This run uses the IHP SG13G2 PDK with a modified .lib file. The gates' delay, capacitance and power values were changed, so the results differ from those of the original IHP SG13G2. The other PDK files (.lef, .gds, wire RC) are unchanged.

<file path="src/rtl/pause_pc_stall_controller.sv">
// Fetch PC generator with stall hold and a one-deep redirect latch.
// A redirect that arrives while stalled is kept until the first stall-free cycle.
module pause_pc_stall_controller #(
  parameter int unsigned       DATA_SIZE    = 32,
  parameter int unsigned       NUM_STALL    = 2,
  parameter logic [DATA_SIZE-1:0] RESET_VECTOR = 32'h0000_0000,
  parameter int unsigned       PC_STEP      = 4,
  parameter int unsigned       CNT_WIDTH    = 8
) (
  input  logic                 clk,
  input  logic                 rst,
  input  logic [NUM_STALL-1:0] stall_req,
  input  logic                 redirect_valid,
  input  logic [DATA_SIZE-1:0] redirect_pc,
  output logic [DATA_SIZE-1:0] pc_data,
  output logic [DATA_SIZE-1:0] past_pc,
  output logic                 pc_hold,
  output logic                 redirect_pending,
  output logic [CNT_WIDTH-1:0] stall_cycles
);

  typedef enum logic [1:0] {
    RUN  = 2'd0,
    HOLD = 2'd1,
    PEND = 2'd2
  } state_t;

  state_t               state, next_state;
  logic [DATA_SIZE-1:0] latched_pc;
  logic [DATA_SIZE-1:0] next_pc;
  logic                 stall;

  assign stall = |stall_req;

  always_comb begin
    next_state = RUN;
    next_pc    = pc_data + DATA_SIZE'(PC_STEP);
    if (redirect_valid) begin
      next_pc = redirect_pc;
    end else if (state == PEND) begin
      next_pc = latched_pc;
    end
    if (stall) begin
      if (redirect_valid || state == PEND) begin
        next_state = PEND;
      end else begin
        next_state = HOLD;
      end
    end
  end

  always_ff @(posedge clk) begin
    if (rst) begin
      state            <= RUN;
      pc_data          <= RESET_VECTOR;
      past_pc          <= RESET_VECTOR;
      latched_pc       <= '0;
      pc_hold          <= 1'b0;
      redirect_pending <= 1'b0;
      stall_cycles     <= '0;
    end else begin
      state            <= next_state;
      pc_hold          <= (next_state != RUN);
      redirect_pending <= (next_state == PEND);
      if (stall) begin
        // newest redirect wins while the pipeline is frozen
        if (redirect_valid) begin
          latched_pc <= redirect_pc;
        end
        if (stall_cycles != {CNT_WIDTH{1'b1}}) begin
          stall_cycles <= stall_cycles + 1'b1;
        end
      end else begin
        past_pc      <= pc_data;
        pc_data      <= next_pc;
        latched_pc   <= '0;
        stall_cycles <= '0;
      end
    end
  end

endmodule

</file>
<file path="config.mk">
export PLATFORM = ihp-sg13g2
export DESIGN_NAME = pause_pc_stall_controller
export DESIGN_NICKNAME = d
export VERILOG_FILES = /design/src/rtl/pause_pc_stall_controller.sv
export SDC_FILE = /design/constraint.sdc
export NUM_CORES = 1
export LEC_CHECK = 0
export BUFFER_PORTS_ARGS = -buffer_cell sg13g2_buf_2
export CORE_ASPECT_RATIO = 0.5
export CORE_UTILIZATION = 40
export DETAILED_ROUTE_END_ITERATION = 8
export LIB_FILES = /design/modified/sg13g2_stdcell_typ_1p20V_25C.lib
export SLEW_MARGIN = 20
export SYNTH_ARGS = -nofsm -noshare
export SYNTH_HDL_FRONTEND = slang
export SYNTH_SLANG_ARGS = --single-unit
</file>
<file path="constraint.sdc">
create_clock -name clk -period 1.7 [get_ports clk]
set_clock_uncertainty 0.1 [all_clocks]
set_input_delay 0.34 -clock clk [delete_from_list [all_inputs] [get_ports clk]]
set_output_delay 0.34 -clock clk [all_outputs]
set_load 0.005 [all_outputs]
</file>
<file path="ihp-sg13g2_excerpts/config.mk">
# From ihp-sg13g2/config.mk (excerpt)
# A value set with ?= is a default, which the design's own settings replace.
export DONT_USE_CELLS += \
sg13g2_lgcp_1 \
sg13g2_sighold \
sg13g2_slgcp_1 \
sg13g2_dfrbp_2
export MIN_ROUTING_LAYER    ?= Metal2
export MAX_ROUTING_LAYER    ?= Metal5
</file>
<file path="ihp-sg13g2_excerpts/tech.lef">
# From ihp-sg13g2/lef/sg13g2_tech.lef (excerpt)
LAYER Metal1
  TYPE ROUTING ;
  DIRECTION HORIZONTAL ;
  PITCH 0.42 ;
  WIDTH 0.16 ;
END Metal1
LAYER Metal2
  TYPE ROUTING ;
  DIRECTION VERTICAL ;
  PITCH 0.48 ;
  WIDTH 0.20 ;
END Metal2
LAYER Metal3
  TYPE ROUTING ;
  DIRECTION HORIZONTAL ;
  PITCH 0.42 ;
  WIDTH 0.20 ;
END Metal3
LAYER Metal4
  TYPE ROUTING ;
  DIRECTION VERTICAL ;
  PITCH 0.48 ;
  WIDTH 0.20 ;
END Metal4
LAYER Metal5
  TYPE ROUTING ;
  DIRECTION HORIZONTAL ;
  PITCH 0.42 ;
  WIDTH 0.20 ;
END Metal5
# From ihp-sg13g2/lef/sg13g2_stdcell.lef (excerpt)
SITE CoreSite
  CLASS CORE ;
  SIZE 0.48 BY 3.78 ;
END CoreSite
</file>
<file path="ihp-sg13g2_excerpts/setRC.tcl">
# From ihp-sg13g2/setRC.tcl (excerpt)
# kohm/um and pF/um, for estimates until the routed wires are extracted.
set_layer_rc -layer Metal2 -resistance 2.53519E-03 -capacitance 1.69121E-04
set_layer_rc -layer Metal3 -resistance 1.54329E-03 -capacitance 1.82832E-04
set_layer_rc -layer Metal4 -resistance 6.31424E-04 -capacitance 1.66454E-04
set_layer_rc -layer Metal5 -resistance 6.84051E-04 -capacitance 8.57431E-05
set_wire_rc -signal -resistance 2.07259E-03 -capacitance 1.73072E-04
set_wire_rc -clock -resistance 2.48603E-03 -capacitance 1.44812E-04
</file>
<file path="ihp-sg13g2_excerpts/modified/cells.lib">
/* Modified .lib (not the original IHP SG13G2 values) */
/* Excerpt of the modified library that the flow read. It holds, for a selection of cell families,
   the type with the most instances after synthesis. Some cells of the worst setup path after
   synthesis are included. Some of that path's arcs have their delay table, with only the index
   points near the path's slews and loads. Where several tables fit an arc's edges, the slowest sets
   its delay; tables that set no delay on this path are left out. The other tables are samples, cut
   to their first index points. Other cells, attributes and tables are omitted. */
/* /design/modified/sg13g2_stdcell_typ_1p20V_25C.lib (modified) */
library (sg13g2_stdcell_typ_1p20V_25C) {
  delay_model : table_lookup;
  capacitive_load_unit (1,pf);
  leakage_power_unit : "1pW";
  time_unit : "1ns";
  voltage_unit : "1V";
  nom_voltage : 1.2;
  power_lut_template (POWER_7x7ds1) {
    variable_1 : input_transition_time;
    variable_2 : total_output_net_capacitance;
  }
  lu_table_template (TIMING_DELAY_7x7ds1) {
    variable_1 : input_net_transition;
    variable_2 : total_output_net_capacitance;
  }
  power_lut_template (passive_POWER_7x1ds1) {
    variable_1 : input_transition_time;
  }
  cell (sg13g2_a21oi_1) {
    area : 9.072;
    cell_leakage_power : 60.6728;
    pin (Y) {
      direction : "output";
      function : "!((A1*A2)+B1)";
      internal_power () {
        related_pin : "B1";
        rise_power (POWER_7x7ds1) {
          index_1 ("0.0186, 0.0966");
          index_2 ("0.001, 0.0234, 0.039");
          values ( \
            "0.00231502, 0.00277691, 0.0027343", \
            "0.00225366, 0.00252001, 0.00256959" \
          );
        }
      }
    }
    pin (A1) {
      direction : "input";
      capacitance : 0.00304406;
    }
    pin (A2) {
      direction : "input";
      capacitance : 0.00307998;
    }
    pin (B1) {
      direction : "input";
      capacitance : 0.00290707;
    }
  }
  cell (sg13g2_a221oi_1) {
    area : 14.5152;
    pin (Y) {
      direction : "output";
      function : "!((A1*A2)+(B1*B2)+C1)";
      timing () {
        related_pin : "A2";
        timing_sense : negative_unate;
        timing_type : combinational;
        when : "(A1 * !B1 * !B2 * !C1)";
        cell_fall (TIMING_DELAY_7x7ds1) {
          index_1 ("0.0186, 0.0966, 0.174");
          index_2 ("0.001, 0.0234");
          values ( \
            "0.0463702, 0.130465", \
            "0.0742505, 0.161835", \
            "0.0941422, 0.189903" \
          );
        }
      }
    }
    pin (A1) {
      direction : "input";
      capacitance : 0.00299622;
    }
    pin (A2) {
      direction : "input";
      capacitance : 0.00303249;
    }
    pin (B1) {
      direction : "input";
      capacitance : 0.00295378;
    }
    pin (B2) {
      direction : "input";
      capacitance : 0.0030508;
    }
    pin (C1) {
      direction : "input";
      capacitance : 0.00288446;
    }
  }
  cell (sg13g2_and2_1) {
    area : 9.072;
    cell_leakage_power : 72.9333;
    pin (X) {
      direction : "output";
      function : "(A*B)";
    }
    pin (A) {
      direction : "input";
      capacitance : 0.00361044;
    }
    pin (B) {
      direction : "input";
      capacitance : 0.00360129;
    }
  }
  cell (sg13g2_and4_1) {
    area : 14.5152;
    pin (X) {
      direction : "output";
      function : "(A*B*C*D)";
      timing () {
        related_pin : "B";
        timing_sense : positive_unate;
        timing_type : combinational;
        cell_rise (TIMING_DELAY_7x7ds1) {
          index_1 ("0.0186, 0.0966");
          index_2 ("0.001, 0.0234");
          values ( \
            "0.14672, 0.242417", \
            "0.180603, 0.276627" \
          );
        }
      }
    }
    pin (A) {
      direction : "input";
      capacitance : 0.00336507;
    }
    pin (B) {
      direction : "input";
      capacitance : 0.00354402;
    }
    pin (C) {
      direction : "input";
      capacitance : 0.00353749;
    }
    pin (D) {
      direction : "input";
      capacitance : 0.00354879;
    }
  }
  cell (sg13g2_buf_1) {
    area : 7.2576;
    cell_leakage_power : 51.849;
    pin (X) {
      direction : "output";
      function : "A";
    }
    pin (A) {
      direction : "input";
      capacitance : 0.00226339;
    }
  }
  cell (sg13g2_buf_8) {
    area : 23.5872;
    pin (X) {
      direction : "output";
      function : "A";
      timing () {
        related_pin : "A";
        timing_sense : positive_unate;
        timing_type : combinational;
        cell_rise (TIMING_DELAY_7x7ds1) {
          index_1 ("0.0186, 0.0966, 0.174");
          index_2 ("0.001, 0.1872");
          values ( \
            "0.0670445, 0.154453", \
            "0.112414, 0.201234", \
            "0.141931, 0.233107" \
          );
        }
      }
    }
    pin (A) {
      direction : "input";
      capacitance : 0.00856578;
    }
  }
  cell (sg13g2_dfrbpq_1) {
    area : 48.9888;
    cell_leakage_power : 234.837;
    pin (Q) {
      direction : "output";
      function : "IQ";
      timing () {
        related_pin : "CLK";
        timing_sense : non_unate;
        timing_type : rising_edge;
        cell_rise (TIMING_DELAY_7x7ds1) {
          index_1 ("0.0186, 0.0966, 0.174");
          index_2 ("0.001, 0.0234");
          values ( \
            "0.159438, 0.225987", \
            "0.197761, 0.264896", \
            "0.223943, 0.290955" \
          );
        }
      }
    }
    pin (CLK) {
      direction : "input";
      capacitance : 0.00401604;
      internal_power () {
        rise_power (passive_POWER_7x1ds1) {
          index_1 ("0.0186, 0.0966, 0.174");
          values ( \
            "0.00905838, 0.00874161, 0.00876326" \
          );
        }
      }
    }
    pin (D) {
      direction : "input";
      capacitance : 0.00205845;
    }
    pin (RESET_B) {
      direction : "input";
      capacitance : 0.00737566;
    }
    ff (IQ,IQN) {
      clear : "RESET_B'";
      clocked_on : "CLK";
      next_state : "D";
    }
  }
  cell (sg13g2_inv_1) {
    area : 5.4432;
    cell_leakage_power : 51.0326;
    pin (Y) {
      direction : "output";
      function : "!(A)";
      timing () {
        related_pin : "A";
        timing_sense : negative_unate;
        timing_type : combinational;
        cell_rise (TIMING_DELAY_7x7ds1) {
          index_1 ("0.0186, 0.0966, 0.174");
          index_2 ("0.001, 0.0234, 0.039");
          values ( \
            "0.0273511, 0.112913, 0.170422", \
            "0.0529784, 0.169414, 0.229215", \
            "0.0657809, 0.21417, 0.280945" \
          );
        }
      }
    }
    pin (A) {
      direction : "input";
      capacitance : 0.00355564;
    }
  }
  cell (sg13g2_mux2_2) {
    area : 19.9584;
    cell_leakage_power : 185.575;
    pin (X) {
      direction : "output";
      function : "(!S*A0)+(S*A1)";
      timing () {
        related_pin : "A0";
        timing_sense : positive_unate;
        timing_type : combinational;
        cell_rise (TIMING_DELAY_7x7ds1) {
          index_1 ("0.0186, 0.0966");
          index_2 ("0.001, 0.0468");
          values ( \
            "0.0720091, 0.13421", \
            "0.102151, 0.16471" \
          );
        }
      }
    }
    pin (A0) {
      direction : "input";
      capacitance : 0.00349282;
    }
    pin (A1) {
      direction : "input";
      capacitance : 0.00362284;
    }
    pin (S) {
      direction : "input";
      capacitance : 0.00635315;
    }
  }
  cell (sg13g2_nand2_1) {
    area : 7.2576;
    cell_leakage_power : 46.31;
    pin (Y) {
      direction : "output";
      function : "!(A*B)";
      internal_power () {
        related_pin : "B";
        rise_power (POWER_7x7ds1) {
          index_1 ("0.0186, 0.0966, 0.174");
          index_2 ("0.001, 0.0234, 0.039");
          values ( \
            "0.00230178, 0.00247588, 0.00244675", \
            "0.00212177, 0.00231524, 0.00232138", \
            "0.00225905, 0.00224248, 0.00228626" \
          );
        }
      }
    }
    pin (A) {
      direction : "input";
      capacitance : 0.0031168;
    }
    pin (B) {
      direction : "input";
      capacitance : 0.00321637;
    }
  }
  cell (sg13g2_nand4_1) {
    area : 10.8864;
    pin (Y) {
      direction : "output";
      function : "!(A*B*C*D)";
      timing () {
        related_pin : "D";
        timing_sense : negative_unate;
        timing_type : combinational;
        cell_fall (TIMING_DELAY_7x7ds1) {
          index_1 ("0.0186, 0.0966");
          index_2 ("0.001, 0.0234, 0.039");
          values ( \
            "0.0738311, 0.232192, 0.341261", \
            "0.0968267, 0.258087, 0.367477" \
          );
        }
      }
    }
    pin (A) {
      direction : "input";
      capacitance : 0.00310071;
    }
    pin (B) {
      direction : "input";
      capacitance : 0.00325117;
    }
    pin (C) {
      direction : "input";
      capacitance : 0.0032714;
    }
    pin (D) {
      direction : "input";
      capacitance : 0.00323929;
    }
  }
  cell (sg13g2_nor2_1) {
    area : 7.2576;
    cell_leakage_power : 43.1202;
    pin (Y) {
      direction : "output";
      function : "!(A+B)";
    }
    pin (A) {
      direction : "input";
      capacitance : 0.00304068;
    }
    pin (B) {
      direction : "input";
      capacitance : 0.00291906;
    }
  }
  cell (sg13g2_nor3_2) {
    area : 16.3296;
    pin (Y) {
      direction : "output";
      function : "!(A+B+C)";
      timing () {
        related_pin : "A";
        timing_sense : negative_unate;
        timing_type : combinational;
        cell_rise (TIMING_DELAY_7x7ds1) {
          index_1 ("0.174, 0.3294");
          index_2 ("0.001, 0.0468");
          values ( \
            "0.105384, 0.310664", \
            "0.123392, 0.348291" \
          );
        }
      }
    }
    pin (A) {
      direction : "input";
      capacitance : 0.00575969;
    }
    pin (B) {
      direction : "input";
      capacitance : 0.0057518;
    }
    pin (C) {
      direction : "input";
      capacitance : 0.00557185;
    }
  }
  cell (sg13g2_nor4_2) {
    area : 21.7728;
    pin (Y) {
      direction : "output";
      function : "!(A+B+C+D)";
      timing () {
        related_pin : "B";
        timing_sense : negative_unate;
        timing_type : combinational;
        cell_rise (TIMING_DELAY_7x7ds1) {
          index_1 ("0.0186, 0.0966, 0.174");
          index_2 ("0.001, 0.0468, 0.078");
          values ( \
            "0.102146, 0.365961, 0.543094", \
            "0.126501, 0.391592, 0.569079", \
            "0.142353, 0.411976, 0.589839" \
          );
        }
      }
    }
    pin (A) {
      direction : "input";
      capacitance : 0.00575888;
    }
    pin (B) {
      direction : "input";
      capacitance : 0.00571716;
    }
    pin (C) {
      direction : "input";
      capacitance : 0.00567206;
    }
    pin (D) {
      direction : "input";
      capacitance : 0.00553397;
    }
  }
  cell (sg13g2_o21ai_1) {
    area : 9.072;
    cell_leakage_power : 120.308;
    pin (Y) {
      direction : "output";
      function : "!((A1+A2)*B1)";
      timing () {
        related_pin : "A1";
        timing_sense : negative_unate;
        timing_type : combinational;
        cell_rise (TIMING_DELAY_7x7ds1) {
          index_1 ("0.0186, 0.0966");
          index_2 ("0.001, 0.0234, 0.039");
          values ( \
            "0.0695152, 0.232572, 0.344223", \
            "0.0991622, 0.266273, 0.378219" \
          );
        }
      }
    }
    pin (A1) {
      direction : "input";
      capacitance : 0.00431558;
    }
    pin (A2) {
      direction : "input";
      capacitance : 0.00427597;
    }
    pin (B1) {
      direction : "input";
      capacitance : 0.00410833;
    }
  }
  cell (sg13g2_or2_1) {
    area : 9.072;
    cell_leakage_power : 91.916;
    pin (X) {
      direction : "output";
      function : "(A+B)";
      timing () {
        related_pin : "A";
        timing_sense : positive_unate;
        timing_type : combinational;
        cell_rise (TIMING_DELAY_7x7ds1) {
          index_1 ("0.0186, 0.0966");
          index_2 ("0.001, 0.0234, 0.039");
          values ( \
            "0.0806044, 0.174948, 0.237057", \
            "0.133748, 0.22884, 0.291025" \
          );
        }
      }
    }
    pin (A) {
      direction : "input";
      capacitance : 0.00333281;
    }
    pin (B) {
      direction : "input";
      capacitance : 0.00310111;
    }
  }
  cell (sg13g2_tiehi) {
    area : 7.2576;
    cell_leakage_power : 33.6783;
    pin (L_HI) {
      direction : "output";
      function : "1";
    }
  }
  cell (sg13g2_xor2_1) {
    area : 14.5152;
    cell_leakage_power : 116.435;
    pin (X) {
      direction : "output";
      function : "(A^B)";
      timing () {
        related_pin : "A";
        timing_sense : non_unate;
        timing_type : combinational;
        cell_rise (TIMING_DELAY_7x7ds1) {
          index_1 ("0.0186, 0.0966");
          index_2 ("0.001, 0.0234");
          values ( \
            "0.046981, 0.152534", \
            "0.0698717, 0.179014" \
          );
        }
      }
    }
    pin (A) {
      direction : "input";
      capacitance : 0.00689432;
    }
    pin (B) {
      direction : "input";
      capacitance : 0.00616273;
    }
  }
}
</file>
The following results are with the modified .lib, not the original.
**Yosys cells after proc, flatten, opt, wreduce, memory -nomap -nowiden**

Cells that the tools add are included.

- Bits in registers: 108
- Bits of input ports: 37
- Word-level logic and storage cells: 21

- $add $sub $neg: 2
- Bitwise logic cells: 1
- Mux-type cells: 4
- Reductions and logical operators: 4
- Equality and inequality tests: 3

Operators with widths:

| operator | count |
|---|---|
| 32-bit two-way mux | 2 |
| 32-bit by 3-bit adder with 32-bit output, second input constant | 1 |
| 8-bit by 1-bit adder with 8-bit output, second input constant | 1 |
| 8-bit inequality test, second input constant | 1 |
| 2-bit == test, second input constant | 2 |
| 2-bit two-way mux | 2 |
| 2-bit OR reduction | 2 |
| 2-bit nonzero test | 1 |
| 1-bit logical OR | 1 |
| 1-bit inverter | 1 |

**Depth between registers and ports, before layout**

- Depth after elaboration: 5
- Depth in mapped cells: 7

**Worst setup path after synthesis**

Ideal clock, no wire load.

- Kind: reg-to-reg
- From: reg pc_data[2]
- To: reg pc_data[25]
- Stages on the path, launching flop included: 8
- Data required time: 1.462 ns
- Clock period less this slack: 1.415 ns
- Library setup time: 0.138 ns
- Path slack: 0.285 ns
- Data arrival time: 1.177 ns
- Cells stage by stage: dfrbpq_1 -> buf_8 -> nand4_1 -> nor3_2 -> buf_8 -> and4_1 -> a221oi_1 -> nor4_2

- Word-level cells in the longest chain between the ends: 3

RTL lines:

| item | RTL line | RTL |
|---|---|---|
| start, declared | 15 | `output logic [DATA_SIZE-1:0] pc_data,` |
| start signal, assigned | 75 | `pc_data <= next_pc;` |
| 32-bit by 3-bit adder with 32-bit output | 37 | `next_pc = pc_data + DATA_SIZE'(PC_STEP);` |
| 32-bit two-way mux | 40 | `end else if (state == PEND) begin` |
| 32-bit two-way mux | 38 | `if (redirect_valid) begin` |

No other way between the ends.
A chain may end at the register's enable or synchronous reset.

**The excerpt's cells in the synthesized netlist**

Instances and area:

| cell | count | area (sq um) |
|---|---|---|
| nand2_1 | 148 | 1074.1 |
| dfrbpq_1 | 107 | 5241.8 |
| a21oi_1 | 97 | 880.0 |
| o21ai_1 | 39 | 353.8 |
| buf_1 | 36 | 261.3 |
| a221oi_1 | 33 | 479.0 |
| nor2_1 | 30 | 217.7 |
| inv_1 | 22 | 119.8 |
| nand4_1 | 11 | 119.8 |
| and2_1 | 10 | 90.7 |
| buf_8 | 9 | 212.3 |
| nor4_2 | 6 | 130.6 |
| and4_1 | 5 | 72.6 |
| xor2_1 | 5 | 72.6 |
| or2_1 | 3 | 27.2 |
| mux2_2 | 1 | 20.0 |
| nor3_2 | 1 | 16.3 |
| tiehi | 1 | 7.3 |
| other types (16) | 89 | 943.4 |
| all cells | 653 | 10340.2 |

**Cell delays on the worst setup path before layout**

Ideal clock, no wire load.

- Kind: reg-to-reg
- Clock arrival at the launching flip-flop: 0.0000 ns

Arcs:

| cell | arc | edges | slew at the input (ns) | output load (pF) | cell delay (ns) | output arrival (ns) |
|---|---|---|---|---|---|---|
| dfrbpq_1 | CLK -> Q | rise -> rise | 0.0000 | 0.0137 | 0.1880 | 0.1880 |
| buf_8 | A -> X | rise -> rise | 0.0672 | 0.0286 | 0.1084 | 0.2964 |
| nand4_1 | D -> Y | rise -> fall | 0.0358 | 0.0175 | 0.1958 | 0.4923 |
| nor3_2 | A -> Y | fall -> rise | 0.2006 | 0.0087 | 0.1436 | 0.6358 |
| buf_8 | A -> X | rise -> rise | 0.1104 | 0.0328 | 0.1329 | 0.7688 |
| and4_1 | B -> X | rise -> rise | 0.0405 | 0.0104 | 0.1964 | 0.9652 |
| a221oi_1 | A2 -> Y | rise -> fall | 0.0788 | 0.0057 | 0.0862 | 1.0514 |
| nor4_2 | B -> Y | fall -> rise | 0.0735 | 0.0020 | 0.1253 | 1.1767 |

- Data arrival time: 1.1767 ns
- Data required time: 1.4619 ns
- Path slack: 0.2852 ns

The following results are with the modified .lib, not the original.
==> metrics.cfg <==
[outcome]
status=finished, violations left
failed_checks=max-fanout violations

[timing]
setup_ws_ps=181.0
worst_pin_slew_ps=296.2
layout_min_cycle_time_ps=1519
period_share_pct=89.35
rsz0062_at_grt=no
fmax_ghz=0.6583
hold_violations=0
drv_fanout=1
setup_viol=0
tns_ps=0
relSlewSlack_pct=88.19
drv_slew=0

[detailed_routing]
dr_total_vias=5351
wl_metal3_mm=12.38
drt-pass1-iter-count=5
routedWlPerCell_um=26.51
wl_metal2_mm=12.12
totalWireLength_mm=24.92
drc=0
wl_metal4_um=420
route.antenna.remaining_nets=0
via_per_inst=5.693
drt_iter0_drc=322

[cts]
cts_buffer_depth=2
cts_setup_buffers=0
clk_pin_slew_ps=40
cts.sinks=107
cts_made_buffers=17
cts_tree=done
clk_latency_ps=370
postCtsHoldBufs=0
cts_resized=0
htreeDepth=4
cts_root_buf=buf_8

[placement]
numPortBuffers=110
hpwlAfterDp_mm=20.48
dpl_worst_slack_ps=99.41
gp_congestion=0.4849
dp.cells=918

[synthesis]
ys_types=34
yosys_register_bits=107
yosysTopAreaCellShare_pct=50.69
netlist_area_um2=10340
yosysTopAreaCell=dfrbpq_1
yosys_warnings=1
synth_cells=653
synth-seq-area-share_pct=50.69
yosys-top-cells-area=dfrbpq_1 51%, nand2_1 10%, a21oi_1 8.5%
syn_avg_cell_area_um2=15.84

[layout]
final_cells=940
antenna_cells=0
post_route_cells_drive_above_1_share_pct=17.87
areaGrowthSynthToFinish_pct=28.34
nets=974
finish.utilization_pct=53.32
mostFrequentLayoutCells=148 x nand2_1, 123 x buf_2, 107 x dfrbpq_1, 107 x tiehi, 97 x a21oi_1
final_common_cell=nand2_1
nFillCells=1442

[job]
drv_cap=0

[die]
fp-row-count=29
die_x_um=262.4
dieHeight_um=148.7
io_pins=111
tap-cell-count=0
core_area_um2=24890
initial_utilization_pct=41.55
dieArea_um2=39010

[global_routing]
grt_max_degree=17
grt_pass1_wl_mm=37.96
antenna_found_initial=0
overflow=0
grt_pass1_vias=5623
grt_usage_pct=8.481

[worst_setup_path]
crit_arrival_ps=1630
critPathRequiredTime_ps=1810
cp-start-kind=flop
cp_max_fo=7
critPathKind=flop to flop
critPathCaptureType=flop

[pwr]
peakVddDrop_uv=11680
power_density_nw_per_um2=475.4
seqPwrFrac_pct=46.7
clkPwrFrac_pct=44.9
swShare_pct=19.57
power.leakage_nw=444.4
power_switching_mw=1.234
p_int_mw=5.074
p_comb_share_pct=8.4

[worst_hold_path]
hold_class=primary input to flop

## registers in the layout, summed over array words and instances, names as in the netlist
register and flops:
past_pc 32, latched_pc 32, state 1, redirect_pending 1
stall_cycles 8, pc_data 32, pc_hold 1
## metal layers
metal	GRT usage (%)	share of wire (%)
Metal2	19.06	49
Metal3	15.18	50
Metal5	0	0
Metal4	0.07994	1.7
## final timing paths
kind,from,end,slack [ps],cells past startpoint
min reg2reg,past_pc[22]$_SDFFE_PP0N_,past_pc[22]$_SDFFE_PP0N_,190,2
min,rst,past_pc[20]$_SDFFE_PP0N_,50,2
max,redirect_pending$_SDFF_PP0_,pc_data[19]$_SDFFE_PP0N_,180,6
max reg2reg,redirect_pending$_SDFF_PP0_,pc_data[19]$_SDFFE_PP0N_,180,6
## worst max-delay path, cell delays in order (launching register included)
cell,delay (ps)
dfrbpq_1,240
nand2b_1,210
nor2_2,190
buf_1,230
a221oi_1,160
a21o_1,130
a221oi_1,120
## logic make-up (layout without fill, tap and decap cells)
group | count (synthesis) | after routing | share of synthesized area, %
DFF | 107 | 107 | 50.69
muxes | 1 | 1 | 0.1930
xor gates and xnor gates | 7 | 7 | 0.9826
buffers and inverters | 79 | 260 | 6.843
AOI/OAI and AO/OA | 188 | 188 | 18.84
and+or+nand+nor | 270 | 270 | 22.37
other | 1 | 107 | 0.07019
## power by group through the flow
stage | sequential, mW | combinational (mW) | clock (mW)
6_report | 2.94 | 0.532 | 2.83
5_1_grt | 2.95 | 0.588 | 2.95
4_1_cts | 2.94 | 0.527 | 2.87
3_5_place_dp | 2.98 | 0.524 | 0
3_3_place_gp | 2.98 | 0.520 | 0
2_1_floorplan | 2.96 | 0.303 | 0
## area by class of cell
cell class | instances | area (µm²) | share of cell area [%]
inverters | 22 | 119.8 | 0.9024
tie cells | 107 | 776.6 | 5.852
flip-flops and latches | 107 | 5242 | 39.50
multi-input cells | 466 | 4384 | 33.03
repair buffers | 216 | 1927 | 14.52
clock buffers | 22 | 821.9 | 6.194
## Yosys cell counts
| library cell | count |
|---|---|
| buf_8 | 9 |
| and4_2 | 3 |
| nor4_2 | 6 |
| buf_4 | 1 |
| o21ai_1 | 39 |
| or4_1 | 1 |
| nor2_2 | 1 |
| a21oi_1 | 97 |
| nor4_1 | 6 |
| and3_1 | 1 |
| nor2_1 | 30 |
| nor3_2 | 1 |
| nor3_1 | 10 |
| nand3_1 | 18 |
| nand2_1 | 148 |
| and2_1 | 10 |
| a22oi_1 | 3 |
| dfrbpq_1 | 107 |
| tiehi | 1 |
| a221oi_1 | 33 |
| nand3b_1 | 3 |
| buf_2 | 11 |
| nand2b_1 | 8 |
| and2_2 | 1 |
| xnor2_1 | 2 |
| xor2_1 | 5 |
| mux2_2 | 1 |
| inv_1 | 22 |
| and4_1 | 5 |
| buf_1 | 36 |
| or2_1 | 3 |
| nor2b_1 | 4 |
| nand4_1 | 11 |
| a21o_1 | 16 |
## through the flow
step | total power [mW] | hold slack [ps] | cell area (µm²)
finish | 6.309 | 52.77 | 13270
global route | 6.487 | 39.56 | 13270
detailed placement | 3.501 | 185.8 | 12450
floorplan | 3.265 | 171.7 | 11110
global placement | 3.495 | 179.9 | 12450
CTS | 6.339 | 31.97 | 13270
Note: power is estimated with default switching activity, not from simulation.
